--- src/rtl/shift_normalizer.sv ---
// Iterative left-shift normalizer: shifts one bit per clock until normalized and reports the count.
// Optional signed normalization (i_signed port) is enabled by defining SHIFT_NORM_SIGNED_EN.
module shift_normalizer #(
  parameter int WIDTH       = 32,
  parameter int SHIFT_WIDTH = 5
) (
  input  logic                   i_clk,
  input  logic                   i_rst_n,
  input  logic                   i_start,
  input  logic [WIDTH-1:0]       i_data,
`ifdef SHIFT_NORM_SIGNED_EN
  input  logic                   i_signed,
`endif
  output logic                   o_ready,
  output logic                   o_busy,
  output logic                   o_done,
  output logic [WIDTH-1:0]       o_data,
  output logic [SHIFT_WIDTH-1:0] o_shift,
  output logic                   o_zero
);

  typedef enum logic [1:0] {
    S_IDLE = 2'd0,
    S_BUSY = 2'd1,
    S_DONE = 2'd2
  } state_t;

  state_t                 r_state;
  state_t                 w_next;
  logic [WIDTH-1:0]       r_work;
  logic [SHIFT_WIDTH-1:0] r_cnt;
  logic                   r_ready;
  logic                   r_busy;
  logic                   r_done;
  logic [WIDTH-1:0]       r_data;
  logic [SHIFT_WIDTH-1:0] r_shift;
  logic                   r_zero;
  logic                   w_zero;
  logic                   w_norm;

`ifdef SHIFT_NORM_SIGNED_EN
  logic r_mode;
  // Signed operands are normalized once the sign bit differs from the bit below it.
  assign w_norm = r_mode ? (r_work[WIDTH-1] ^ r_work[WIDTH-2]) : r_work[WIDTH-1];
`else
  assign w_norm = r_work[WIDTH-1];
`endif
  assign w_zero = (r_work == {WIDTH{1'b0}});

  always_comb begin
    w_next = r_state;
    case (r_state)
      S_IDLE: begin
        if (i_start) w_next = S_BUSY;
        else         w_next = S_IDLE;
      end
      S_BUSY: begin
        if (w_zero || w_norm) w_next = S_DONE;
        else                  w_next = S_BUSY;
      end
      S_DONE:  w_next = S_IDLE;
      default: w_next = S_IDLE;
    endcase
  end

  // Status outputs are registered from the next state so they line up with r_state.
  always_ff @(posedge i_clk) begin
    if (!i_rst_n) begin
      r_state <= S_IDLE;
      r_ready <= 1'b1;
      r_busy  <= 1'b0;
      r_done  <= 1'b0;
    end else begin
      r_state <= w_next;
      r_ready <= (w_next == S_IDLE);
      r_busy  <= (w_next == S_BUSY);
      r_done  <= (w_next == S_DONE);
    end
  end

  always_ff @(posedge i_clk) begin
    if (!i_rst_n) begin
      r_work  <= {WIDTH{1'b0}};
      r_cnt   <= {SHIFT_WIDTH{1'b0}};
`ifdef SHIFT_NORM_SIGNED_EN
      r_mode  <= 1'b0;
`endif
      r_data  <= {WIDTH{1'b0}};
      r_shift <= {SHIFT_WIDTH{1'b0}};
      r_zero  <= 1'b0;
    end else begin
      case (r_state)
        S_IDLE: begin
          if (i_start) begin
            r_work <= i_data;
            r_cnt  <= {SHIFT_WIDTH{1'b0}};
`ifdef SHIFT_NORM_SIGNED_EN
            r_mode <= i_signed;
`endif
          end
        end
        S_BUSY: begin
          if (w_zero) begin
            r_zero  <= 1'b1;
            r_data  <= {WIDTH{1'b0}};
            r_shift <= {SHIFT_WIDTH{1'b0}};
          end else if (w_norm) begin
            r_zero  <= 1'b0;
            r_data  <= r_work;
            r_shift <= r_cnt;
          end else begin
            // A nonzero operand normalizes within WIDTH-1 shifts, so r_cnt cannot wrap.
            r_work <= {r_work[WIDTH-2:0], 1'b0};
            r_cnt  <= r_cnt + SHIFT_WIDTH'(1);
          end
        end
        default: begin
        end
      endcase
    end
  end

  assign o_ready = r_ready;
  assign o_busy  = r_busy;
  assign o_done  = r_done;
  assign o_data  = r_data;
  assign o_shift = r_shift;
  assign o_zero  = r_zero;

endmodule

--- config.mk ---
export PLATFORM = ihp-sg13g2
export DESIGN_NAME = shift_normalizer
export DESIGN_NICKNAME = d
export VERILOG_FILES = /design/src/rtl/shift_normalizer.sv
export SDC_FILE = /design/constraint.sdc
export NUM_CORES = 1
export LEC_CHECK = 0
export ABC_AREA = 1
export BUFFER_PORTS_ARGS = -buffer_cell sg13g2_buf_2
export CORE_UTILIZATION = 60
export DETAILED_ROUTE_END_ITERATION = 8
export PLACE_DENSITY = 0.95
export SLEW_MARGIN = 30
export SYNTH_ARGS = -nofsm -noshare
export SYNTH_HDL_FRONTEND = slang
export SYNTH_SLANG_ARGS = --single-unit
--- constraint.sdc ---
create_clock -name i_clk -period 3 [get_ports i_clk]
set_clock_uncertainty 0.2 [all_clocks]
set_input_delay 0.3 -clock i_clk [delete_from_list [all_inputs] [get_ports i_clk]]
set_output_delay 0.3 -clock i_clk [all_outputs]
set_load 0.005 [all_outputs]
# Word-level counts from Yosys, hierarchy flattened
# Cells that the tools add are included.
[word_totals] inputBits=35 out_inout_bits=41 register_bits=80
[op_classes] n_addsub=1 reduce_logical=9 mux=17 eq_ne=6
[op_table] cell="2-to-1 mux 32 bit" count=5
[op_table] cell="one-hot mux 32 bit (2 select lines)" count=1
[op_table] cell="zero test 32 bit" count=1
[op_table] cell="2-to-1 mux 5 bit" count=5
[op_table] cell="one-hot mux 5 bit (2 select lines)" count=1
[op_table] cell="!= test 2 bit, second input constant" count=3
[op_table] cell="adder 5 x 1 -> 5 bit, second input constant" count=1
[op_table] cell="equality test 2 x 1 -> 1 bit, second input constant" count=2
[op_table] cell="zero test 2 bit" count=2
[op_table] cell="one-hot mux 2 bit (2 select lines)" count=1
[op_table] cell="AND reduction 4 bit" count=1
[op_table] cell="nonzero test 2 bit" count=2
[op_table] cell="2-to-1 mux 1 bit" count=3
[op_table] cell="AND reduction 3 bit" count=1
[op_table] cell="equality test 2 bit, second input constant" count=1
[op_table] cell="2-to-1 mux 2 bit" count=1
[op_table] cell="AND reduction 2 bit" count=1
[op_table] cell="logical OR 1 bit" count=1

# Logic depth before layout (Yosys ltp)
# Gate-level depths: netlist (run 1).
[depth] ltp_word=5 ltp_mapped=13

# Least setup slack after synthesis (run 1)
# Ideal clock, no wire load.
[synth_path] kind="reg-to-reg" start="reg r_work[31]" end="reg r_data[14], in the netlist o_data[14]" required_time_ns=2.674 path_stages_with_launch=13 t_arrival_ns=1.027 path_slack_ns=1.648 n_path_buf=2 period_less_slack_ns=1.352 cell_sequence="dfrbpq_1 -> nor2_2 -> nand2_1 -> nor2_2 -> nand2_2 -> nor2_2 -> nor2_2 -> nor2_2 -> inv_4 -> buf_8 -> buf_16 -> nor2_2 -> nor3_1"
[synth_between] elab_chain_cells=3 word_cells_on_any_way=4 classes_between="mux: 1; reduce/logical: 3"
[synth_rtl] item="start, declared" line="30" source="logic [WIDTH-1:0] r_work;"
[synth_rtl] item="start signal, assigned" line="83" source="r_work <= {WIDTH{1'b0}};"
[synth_rtl] item="start signal, assigned" line="95" source="r_work <= i_data;"
[synth_rtl] item="start signal, assigned" line="113" source="r_work <= {r_work[WIDTH-2:0], 1'b0};"
[synth_rtl] item="zero test 32 bit" line="48" source="assign w_zero = (r_work == {WIDTH{1'b0}});"
[synth_rtl] item="nonzero test 2 bit (no source line)"
[synth_rtl] item="AND reduction 2 bit (no source line)"
[synth_rtl] item="end signal, assigned" line="88" source="r_data <= {WIDTH{1'b0}};"
[synth_rtl] item="end signal, assigned" line="105" source="r_data <= {WIDTH{1'b0}};"
[synth_rtl] item="end signal, assigned" line="109" source="r_data <= r_work;"
[synth_rtl] item="end, declared" line="35" source="logic [WIDTH-1:0] r_data;"
# Parallel ways exist; a longest one is shown, timed or not.
# A chain may end at the register's enable or synchronous reset.

# Worst setup path after layout (run 1)
[layout_path] start="reg r_work[19]" end="reg r_data[15], in the netlist o_data[15]"
[layout_between] elab_chain_cells=3 word_cells_on_any_way=4 classes_between="mux: 1; reduce/logical: 3"
[layout_rtl] item="zero test 32 bit *" line="48"
[layout_rtl] item="nonzero test 2 bit (no source line)"
[layout_rtl] item="AND reduction 2 bit (no source line)"
# Mark *: on every way between the ends. The rest lies on a longest branch, timed or not.

==> impl_metrics.toml, run 1 <==
[setup_path]
critPathLaunch = "r_work[19]"
criticalPathCategory = "reg2reg"
cp-end-kind = "flip-flop"
cp.arrival_ps = 1940
startpoint_type = "flip-flop"
crit_cells = 12
path_buf_inv = 3
crit_chain = "nor2_2 > nand2_1 > nor2_1 > nand2_1 > nor2_2 > nor2_2 > nor2_2 > buf_1 > buf_1 > buf_1 > nor2_1 > nor3_1"
timing.rr.start = "r_work[19]"
slowest_stage = "dfrbpq_1"
max_stage_delay_ps = 230
crit_fanout = 8
worst_path_most_repeated_cell = "nor2_2"
critPathTopFamily = "simple AND/OR/NAND/NOR gates"
required_ps = 3000
reg2regPathDepth = 12

[logic_synthesis]
synth.area.top_cells = "dfrbpq_1, nor2_1, nand2_1"
syn_area_sq_mm = 0.007096
avgSynthCellArea_sq_um = 15.39
postSynthRegisterBits = 78
synth_top_area_share_pct = 53.86
synth_top_area_cell = "dfrbpq_1"
yosys-top-cells-count = "nor2_1, nand2_1, dfrbpq_1"
synth.most_common_cell = "nor2_1"
synth_seq_area_share_pct = 53.86
synth_cell_type_count = 21
synth-main-ff-cell = "dfrbpq_1"
syn_inst = 461
synth_warnings = 1

[placed_design]
port-buffer-count = 75
place_congestion = 0.4924
dp_hpwl_um = 11140
placed_area_sq_mm = 0.008228
post-place-ws_ps = 1096

[global_routing]
grt_pass1_vias = 3486
use_metal3_pct = 13.44
grtUsagemetal2_pct = 26.98
busiest_layer = "Metal2"
gr-total-overflow = 0
grt.metal4_usage_pct = 0.06786
antenna_found_initial = 0
track_usage_pct = 9.722
grt_first_pass_wirelength_um = 22320
grt_max_degree = 17

[worst_hold_path]
whs_path_depth = 5
min_path_type = "in2reg"
hold_start = "i_data[31]"

[timing]
rsz0062_at_grt = "no"
finalMaxSlewViolations = 0
setup-tns-final_ps = 0
max_freq_ghz = 0.5154
hold_violations = 0
min_period_ps = 1940
drv_fanout = 1
period_share_pct = 64.67
setup_viol = 0
worstMarginPinSlew_ps = 318.8
fin_ws_ps = 1060
slew_headroom_pct = 87.28

[routing]
post_drt_wl_per_cell_um = 21.69
drt-pass1-iter-count = 5
num_vias = 3480
dr.first_iter.drc_count = 263
drc = 0
ant_nets = 0
vias_per_cell = 5.412
routed_wl_um = 13950

[floorplan]
start_util_pct = 61.80
num_rows = 28
die_w_um = 143.8
dieArea_sq_mm = 0.02066
io_pins = 76
num_tap_cells = 0
die_h_um = 143.8
core_sq_mm = 0.01148

[cells_and_area]
fin_nets = 678
final_layout_size_suffix_gt1_share_pct = 19.44
fin_util_pct = 75.46
antenna_cells = 0
finalInstanceArea_sq_mm = 0.008664
area_growth_pct = 22.09
nFillCells = 522

[status]
violations = "fanout limit"
status = "finished with violations"

[clock_tree]
cts-root-buf = "buf_4"
cts.sinks = 78
clkTransAtPathRegs_ps = 30
cts_buffers = 17
clk_path_buf_depth = 2
htree_levels = 4
postCtsSetupBuffers = 0
clk_latency_ps = 340
cts_tree = "done"
cts_resized = 0

[power_and_ir_drop]
p_leak_nw = 224.3
p_comb_share_pct = 11.2
power_density_mw_per_mm2 = 290.9
power_frac_clock_pct = 26.5
internal_power_mw = 2.028
vdd_drop_max_v = 0.004386
p_sw_mw = 0.4922
power_frac_seq_pct = 62.3
swShare_pct = 19.53

[flow_run]
drv_cap = 0
state kept, by name, summed over array words and instances (netlist names):
register	cells
r_work	32
r_cnt	5
o_ready	1
o_shift	5
o_done	1
o_busy	1
o_data	32
o_zero	1
repair_timing:
action	in CTS	in global routing
hold endpoints to repair	2	0
hold buffers	2	0
setup endpoints to repair	0	0
power by group through the flow:
stage | combinational (mW) | clock (mW) | sequential (mW)
after floorplan | 0.204 | 0 | 1.57
after global placement | 0.262 | 0 | 1.58
after detailed placement | 0.276 | 0 | 1.58
after CTS | 0.279 | 0.680 | 1.57
after global routing | 0.321 | 0.722 | 1.58
final | 0.282 | 0.669 | 1.57
per-layer routing:
layer   part of all wire [%]  wire length, um
Metal5                     0                0
Metal4                   4.3              604
Metal3                    40             5565
Metal2                    56             7776
path summary, 6_finish.rpt:
kind / endpoint / slack, ps
setup reg to reg: o_data[15] / 1060
hold reg to reg: o_shift[1] / 100
hold / removal: r_work[31] / 40
setup / recovery: o_data[15] / 1060
area by class of cell:
cell class	count	area [sq um]	share of cell area, %
clock inverters	2	10.89	0.1257
clock buffers	17	391.9	4.524
repair buffers	115	988.8	11.41
tie cells	78	566.1	6.534
flip-flops and latches	78	3821	44.10
inverters	12	70.76	0.8168
multi-input cells	341	2814	32.48
metrics by stage:
stage | power, mW | hold WS [ps] | instances
after global routing | 2.620 | 26.39 | 643
after CTS | 2.527 | 28.71 | 643
after global placement | 1.838 | 86.55 | 622
final | 2.521 | 35.74 | 643
after detailed placement | 1.858 | 94.93 | 622
after floorplan | 1.770 | 78.76 | 538
cell usage in the layout (no fill, tap or decap):
| master | Yosys | layout |
|---|---|---|
| a21oi_1 | 15 | 15 |
| a22oi_1 | 30 | 30 |
| buf_1 | 15 | 38 |
| buf_2 | 5 | 75 |
| buf_4 | 3 | 1 |
| buf_8 | 4 | 16 |
| dfrbpq_1 | 78 | 78 |
| dlygate4sd3_1 | 0 | 2 |
| inv_1 | 11 | 13 |
| inv_4 | 1 | 1 |
| nand2_1 | 90 | 90 |
| nand2_2 | 3 | 3 |
| nand2b_1 | 2 | 2 |
| nand3_1 | 7 | 7 |
| nor2_1 | 127 | 127 |
| nor2_2 | 28 | 28 |
| nor2b_1 | 2 | 2 |
| nor2b_2 | 1 | 1 |
| nor3_1 | 34 | 34 |
| o21ai_1 | 2 | 2 |
| tiehi | 1 | 78 |
cell families (layout without fill, tap and decap cells):
logic type	after synthesis	count (layout)	share of synthesized area, %
compound gates	47	47	6.761
buf+inv	41	146	6.393
flops	78	78	53.86
other cells	1	78	0.1023
simple gates	294	294	32.89
worst reg2reg max path: stages (launching register included):
cell and delay [ps]:
dfrbpq_1 230, nor2_2 70, nand2_1 60, nor2_1 80
nand2_1 80, nor2_2 100, nor2_2 60, nor2_2 140
buf_1 220, buf_1 200, buf_1 190, nor2_1 70
nor3_1 110
Note: power is estimated with default switching activity, not from simulation.
==> inputs of run 2 (changes only) <==
- CORE_UTILIZATION: 60 -> 50
- PLACE_DENSITY: 0.95 -> 0.88
- clock period: 3 -> 1.6 ns (I/O delays scaled with it)
==> impl_metrics.toml, run 2 (synthesis results as in run 1) <==
[status]
status = "finished with violations"
violations = "fanout limit"

[routing]
maxUsedRoutingLayer = "Metal5"
wl_metal3_um = 6036
drt-pass1-iter-count = 4
dr.first_iter.drc_count = 260
post_drt_wl_per_cell_um = 21.44
ant_nets = 0
routed_wl_um = 14750
drc = 0
vias_per_cell = 5.249
wirelength_metal2_um = 7768
num_vias = 3611
wl_metal4_um = 921

[power_and_ir_drop]
power_frac_seq_pct = 60.9
power_density_mw_per_mm2 = 513.0
p_comb_share_pct = 13.4
p_sw_mw = 0.9446
swShare_pct = 19.49
vdd_drop_max_v = 0.006652
internal_power_mw = 3.902
p_leak_nw = 340.6
power_frac_clock_pct = 25.8

[worst_hold_path]
hold_end = "o_busy"
whs_path_depth = 3
hold_start = "i_start"
min_path_type = "in2reg"

[setup_path]
cp-end-kind = "flip-flop"
crit_chain = "nor2_1 > nand2_1 > nor2_1 > nand2_2 > nor2_2 > nor2b_2 > nand2_2 > nand2_2 > buf_8 > buf_2 > nand2_1 > nand2_1 > nor2_1"
timing.rr.start = "r_work[2]"
required_ps = 1610
crit_fanout = 8
critPathTopFamily = "simple AND/OR/NAND/NOR gates"
slowest_stage = "dfrbpq_1"
ff2ff_setup_slack_ps = 80
max_stage_delay_ps = 200
reg2regPathDepth = 13
path_buf_inv = 2
startpoint_type = "flip-flop"
cp.arrival_ps = 1520
criticalPathCategory = "reg2reg"
reg2reg_to = "r_work[24]"

[floorplan]
die_w_um = 154.1
num_rows = 31
dieArea_sq_mm = 0.02376
num_tap_cells = 0
start_util_pct = 51.08
core_sq_mm = 0.01389
io_pins = 76
die_h_um = 154.1

[timing]
hold_violations = 0
slew_headroom_pct = 86.62
max_freq_ghz = 0.6583
hold_ws_ps = 18.53
setup_viol = 0
period_share_pct = 94.94
finalMaxSlewViolations = 0
worstMarginPinSlew_ps = 335.4
min_period_ps = 1519
drv_fanout = 1

[cells_and_area]
antenna_cells = 0
final_common_cell = "nor2_1"
nFillCells = 667
final_layout_size_suffix_gt1_share_pct = 24.85
area_growth_pct = 33.16
fin_util_pct = 68.02
layout_common_cells = "nor2_1, nand2_1, buf_2"
fin_nets = 723

[clock_tree]
clk_path_buf_depth = 2
cts-root-buf = "buf_4"
cts.sinks = 78
cts_buffers = 17
cts_tree = "done"
htree_levels = 4
clkTransAtPathRegs_ps = 30
clk_latency_ps = 330

[global_routing]
grt_pass1_vias = 3673
antenna_found_initial = 0
grt_first_pass_wirelength_um = 23410
gr-total-overflow = 0
track_usage_pct = 8.656
grt_max_degree = 17

[placed_design]
port-buffer-count = 75
dp_hpwl_um = 11180
place_congestion = 0.5213

[flow_run]
drv_cap = 0
[run 2: cell count changes in the layout (fill, tap and decap cells not counted), moves of 5 or more]
| cell | previous run | this run |
|---|---|---|
| buf_1 | 38 | 33 |
| dfrbpq_1 | 78 | 60 |
| dlygate4sd3_1 | 2 | 33 |
| buf_2 | 75 | 86 |
| buf_4 | 1 | 6 |
| nor2_1 | 127 | 122 |
| nor2_2 | 28 | 33 |
| dfrbpq_2 | 0 | 18 |
[run 2: metrics by stage]
stage	total power, mW	setup slack [ps]	std cells	TNS [ps]	cell area [sq um]
CTS	4.820	24.74	685	0	9302
floorplan	3.319	247.6	538	0	7655
global route	5.043	-21.63	688	-87.02	9449
finish	4.847	80.95	688	0	9449
global placement	3.481	113.8	633	0	8361
detailed placement	3.511	36.09	633	0	8361
[run 2: how the worst max path moves through the flow]
stage / from / endpoint / slack, ps / cells after the start
CTS: r_work[6] / o_data[11] / 20 / 11
floorplan: r_work[31] / o_data[14] / 250 / 12
finish: r_work[2] / r_work[24] / 80 / 13
detailed placement: r_work[4] / o_data[11] / 40 / 11
global placement: r_work[22] / r_work[6] / 110 / 13
global route: r_work[2] / r_work[24] / -20 / 13
[run 2: per-layer routing]
metal	vias up	global-route usage (%)
Metal3	132	12.49
Metal2	1547	23.37
Metal1	1929	-
Metal4	3	0.09658
Metal5	-	0
[run 2: timing repair]
action / in CTS / in global routing
hold endpoints to repair: 39 / 0
setup endpoints to repair: 0 / 56
setup buffers: 0 / 3
hold buffers: 33 / 0
gates resized for setup: 0 / 38
[run 2: power by group through the flow]
stage	combinational (mW)	clock (mW)	sequential, mW
after floorplan	0.382	0	2.94
after global placement	0.533	0	2.95
after detailed placement	0.552	0	2.96
after CTS	0.608	1.28	2.93
after global routing	0.723	1.36	2.96
final	0.648	1.25	2.95
[run 2: worst reg2reg max path: cells and delay by family, from the launching register on]
kind | cells | stage delay [ps]
buffers and inverters | 2 | 230
flip-flops | 1 | 200
AND/OR/NAND/NOR | 11 | 760
[run 2: cell type report]
cell class	count	area, sq um	share of cell area, %
flip-flops and latches	78	3854	40.78
tie cells	78	566.1	5.991
clock inverters	2	10.89	0.1152
inverters	12	70.76	0.7488
clock buffers	17	391.9	4.147
multi-input cells	341	2854	30.20
repair buffers	160	1702	18.01
==> inputs of run 3 (changes only) <==
- CORE_UTILIZATION: 50 -> 60
- PLACE_DENSITY: 0.88 -> 0.95
- clock period: 1.6 -> 1.9 ns (I/O delays scaled with it)
==> impl_metrics.toml, run 3 (synthesis results as in run 1) <==
[worst_hold_path]
hold_start = "i_start"
min_path_type = "in2reg"
whs_path_depth = 3
hold_end = "o_busy"

[setup_path]
ff2ff_setup_slack_ps = 150
cp-end-kind = "flip-flop"
startpoint_type = "flip-flop"
cp.arrival_ps = 1740
timing.rr.start = "r_work[17]"
crit_fanout = 8
required_ps = 1890
reg2regPathDepth = 11
reg2reg_to = "o_data[14]"
criticalPathCategory = "reg2reg"

[power_and_ir_drop]
p_sw_mw = 0.8131
power_frac_seq_pct = 61.2
p_comb_share_pct = 12.8
swShare_pct = 20.05
vdd_drop_max_v = 0.006768
power_density_mw_per_mm2 = 441.0
internal_power_mw = 3.242
p_leak_nw = 212.0
power_frac_clock_pct = 26.1

[global_routing]
gr-total-overflow = 0
antenna_found_initial = 0
track_usage_pct = 10.82
grt_first_pass_wirelength_um = 24750
grt_pass1_vias = 3766
grt_max_degree = 17

[cells_and_area]
final_common_cell = "nor2_1"
fin_nets = 711
multiInputGateArea_sq_mm = 0.002814
antenna_cells = 0
layout_common_cells = "nor2_1, nand2_1, dfrbpq_1, tiehi, buf_2"
final_layout_size_suffix_gt1_share_pct = 18.93
area_growth_pct = 29.58
nFillCells = 443
area.sequential_sq_mm = 0.003821

[floorplan]
dieArea_sq_mm = 0.02066
num_tap_cells = 0
num_rows = 28
start_util_pct = 61.80
io_pins = 76
die_w_um = 143.8
core_sq_mm = 0.01148
die_h_um = 143.8

[timing]
min_period_ps = 1746
setup_viol = 0
fin_ws_ps = 154.4
hold_violations = 0
hold_ws_ps = 41.04
slew_headroom_pct = 87.75
period_share_pct = 91.87
setup-tns-final_ps = 0
worstMarginPinSlew_ps = 307.1
finalMaxSlewViolations = 0
drv_fanout = 1
max_freq_ghz = 0.5729
rsz0062_at_grt = "no"

[status]
status = "finished with violations"
violations = "fanout limit"

[clock_tree]
clkTransAtPathRegs_ps = 30
clk_path_buf_depth = 2
cts-root-buf = "buf_4"
cts_buffers = 17
cts_tree = "done"
postCtsSetupBuffers = 0
cts.sinks = 78
clk_latency_ps = 340
htree_levels = 4

[flow_run]
drv_cap = 0

[routing]
drc = 0
vias_per_cell = 5.629
num_vias = 3805
drt-pass1-iter-count = 5
dr.first_iter.drc_count = 299
routed_wl_um = 15850
ant_nets = 0
post_drt_wl_per_cell_um = 23.45

[placed_design]
dp_hpwl_um = 11590
post-place-ws_ps = 173.4
place_congestion = 0.4947
port-buffer-count = 75
[run 3: worst max-delay path: stages, from the launching register on]
cell and delay, ps:
dfrbpq_1 220, nor2_1 80, nand2_1 70, nor2_1 80, nand2_1 110, nor2_2 110, nor2_2 50, nor2_2 170
buf_1 180, buf_2 160, nor2_1 50, nor3_1 120
[run 3: metal layers]
layer	track usage, %	routed length (um)
Metal2	29.52	8498
Metal5	0	9
Metal3	14.83	6144
Metal4	0.7464	1202
[run 3: what timing repair did]
item                                    4_1_cts  5_1_grt
hold buffers                                 32        1
hold endpoints to repair                     36        1
resized for setup                             0        1
endpoints found under the setup margin        0        6
[run 3: power by group through the flow]
stage | clock network (mW) | registers, mW | logic, mW
5_1_grt | 1.14 | 2.49 | 0.578
4_1_cts | 1.07 | 2.48 | 0.496
3_5_place_dp | 0 | 2.50 | 0.450
6_report | 1.06 | 2.48 | 0.518
2_1_floorplan | 0 | 2.47 | 0.321
3_3_place_gp | 0 | 2.49 | 0.419
[run 3: layout make-up]
| cell class | instances | area share [%] |
|---|---|---|
| clock buffers | 17 | 4.262 |
| clock inverters | 2 | 0.1184 |
| inverters | 12 | 0.7695 |
| flip-flops and latches | 78 | 41.55 |
| multi-input cells | 341 | 30.60 |
| repair buffers | 148 | 16.54 |
| tie cells | 78 | 6.156 |
[run 3: worst max path at each step]
stage / slack [ps] / startpoint / depth (start not counted) / to
floorplan: 550 / r_work[31] / 12 / o_data[14]
global placement: 320 / r_work[18] / 11 / o_data[17]
detailed placement: 170 / r_work[20] / 11 / o_data[14]
CTS: 120 / r_work[8] / 11 / o_data[14]
global route: 50 / r_work[9] / 11 / o_data[17]
finish: 150 / r_work[17] / 11 / o_data[14]
[run 3: metrics by stage]
stage	util, %	total power [mW]	cells	cell area, sq um
after global routing	80.09	4.209	676	9195
final	80.09	4.055	676	9195
after CTS	79.93	4.041	675	9177
after floorplan	-	2.795	538	7655
after global placement	71.87	2.909	624	8252
after detailed placement	71.87	2.948	624	8252
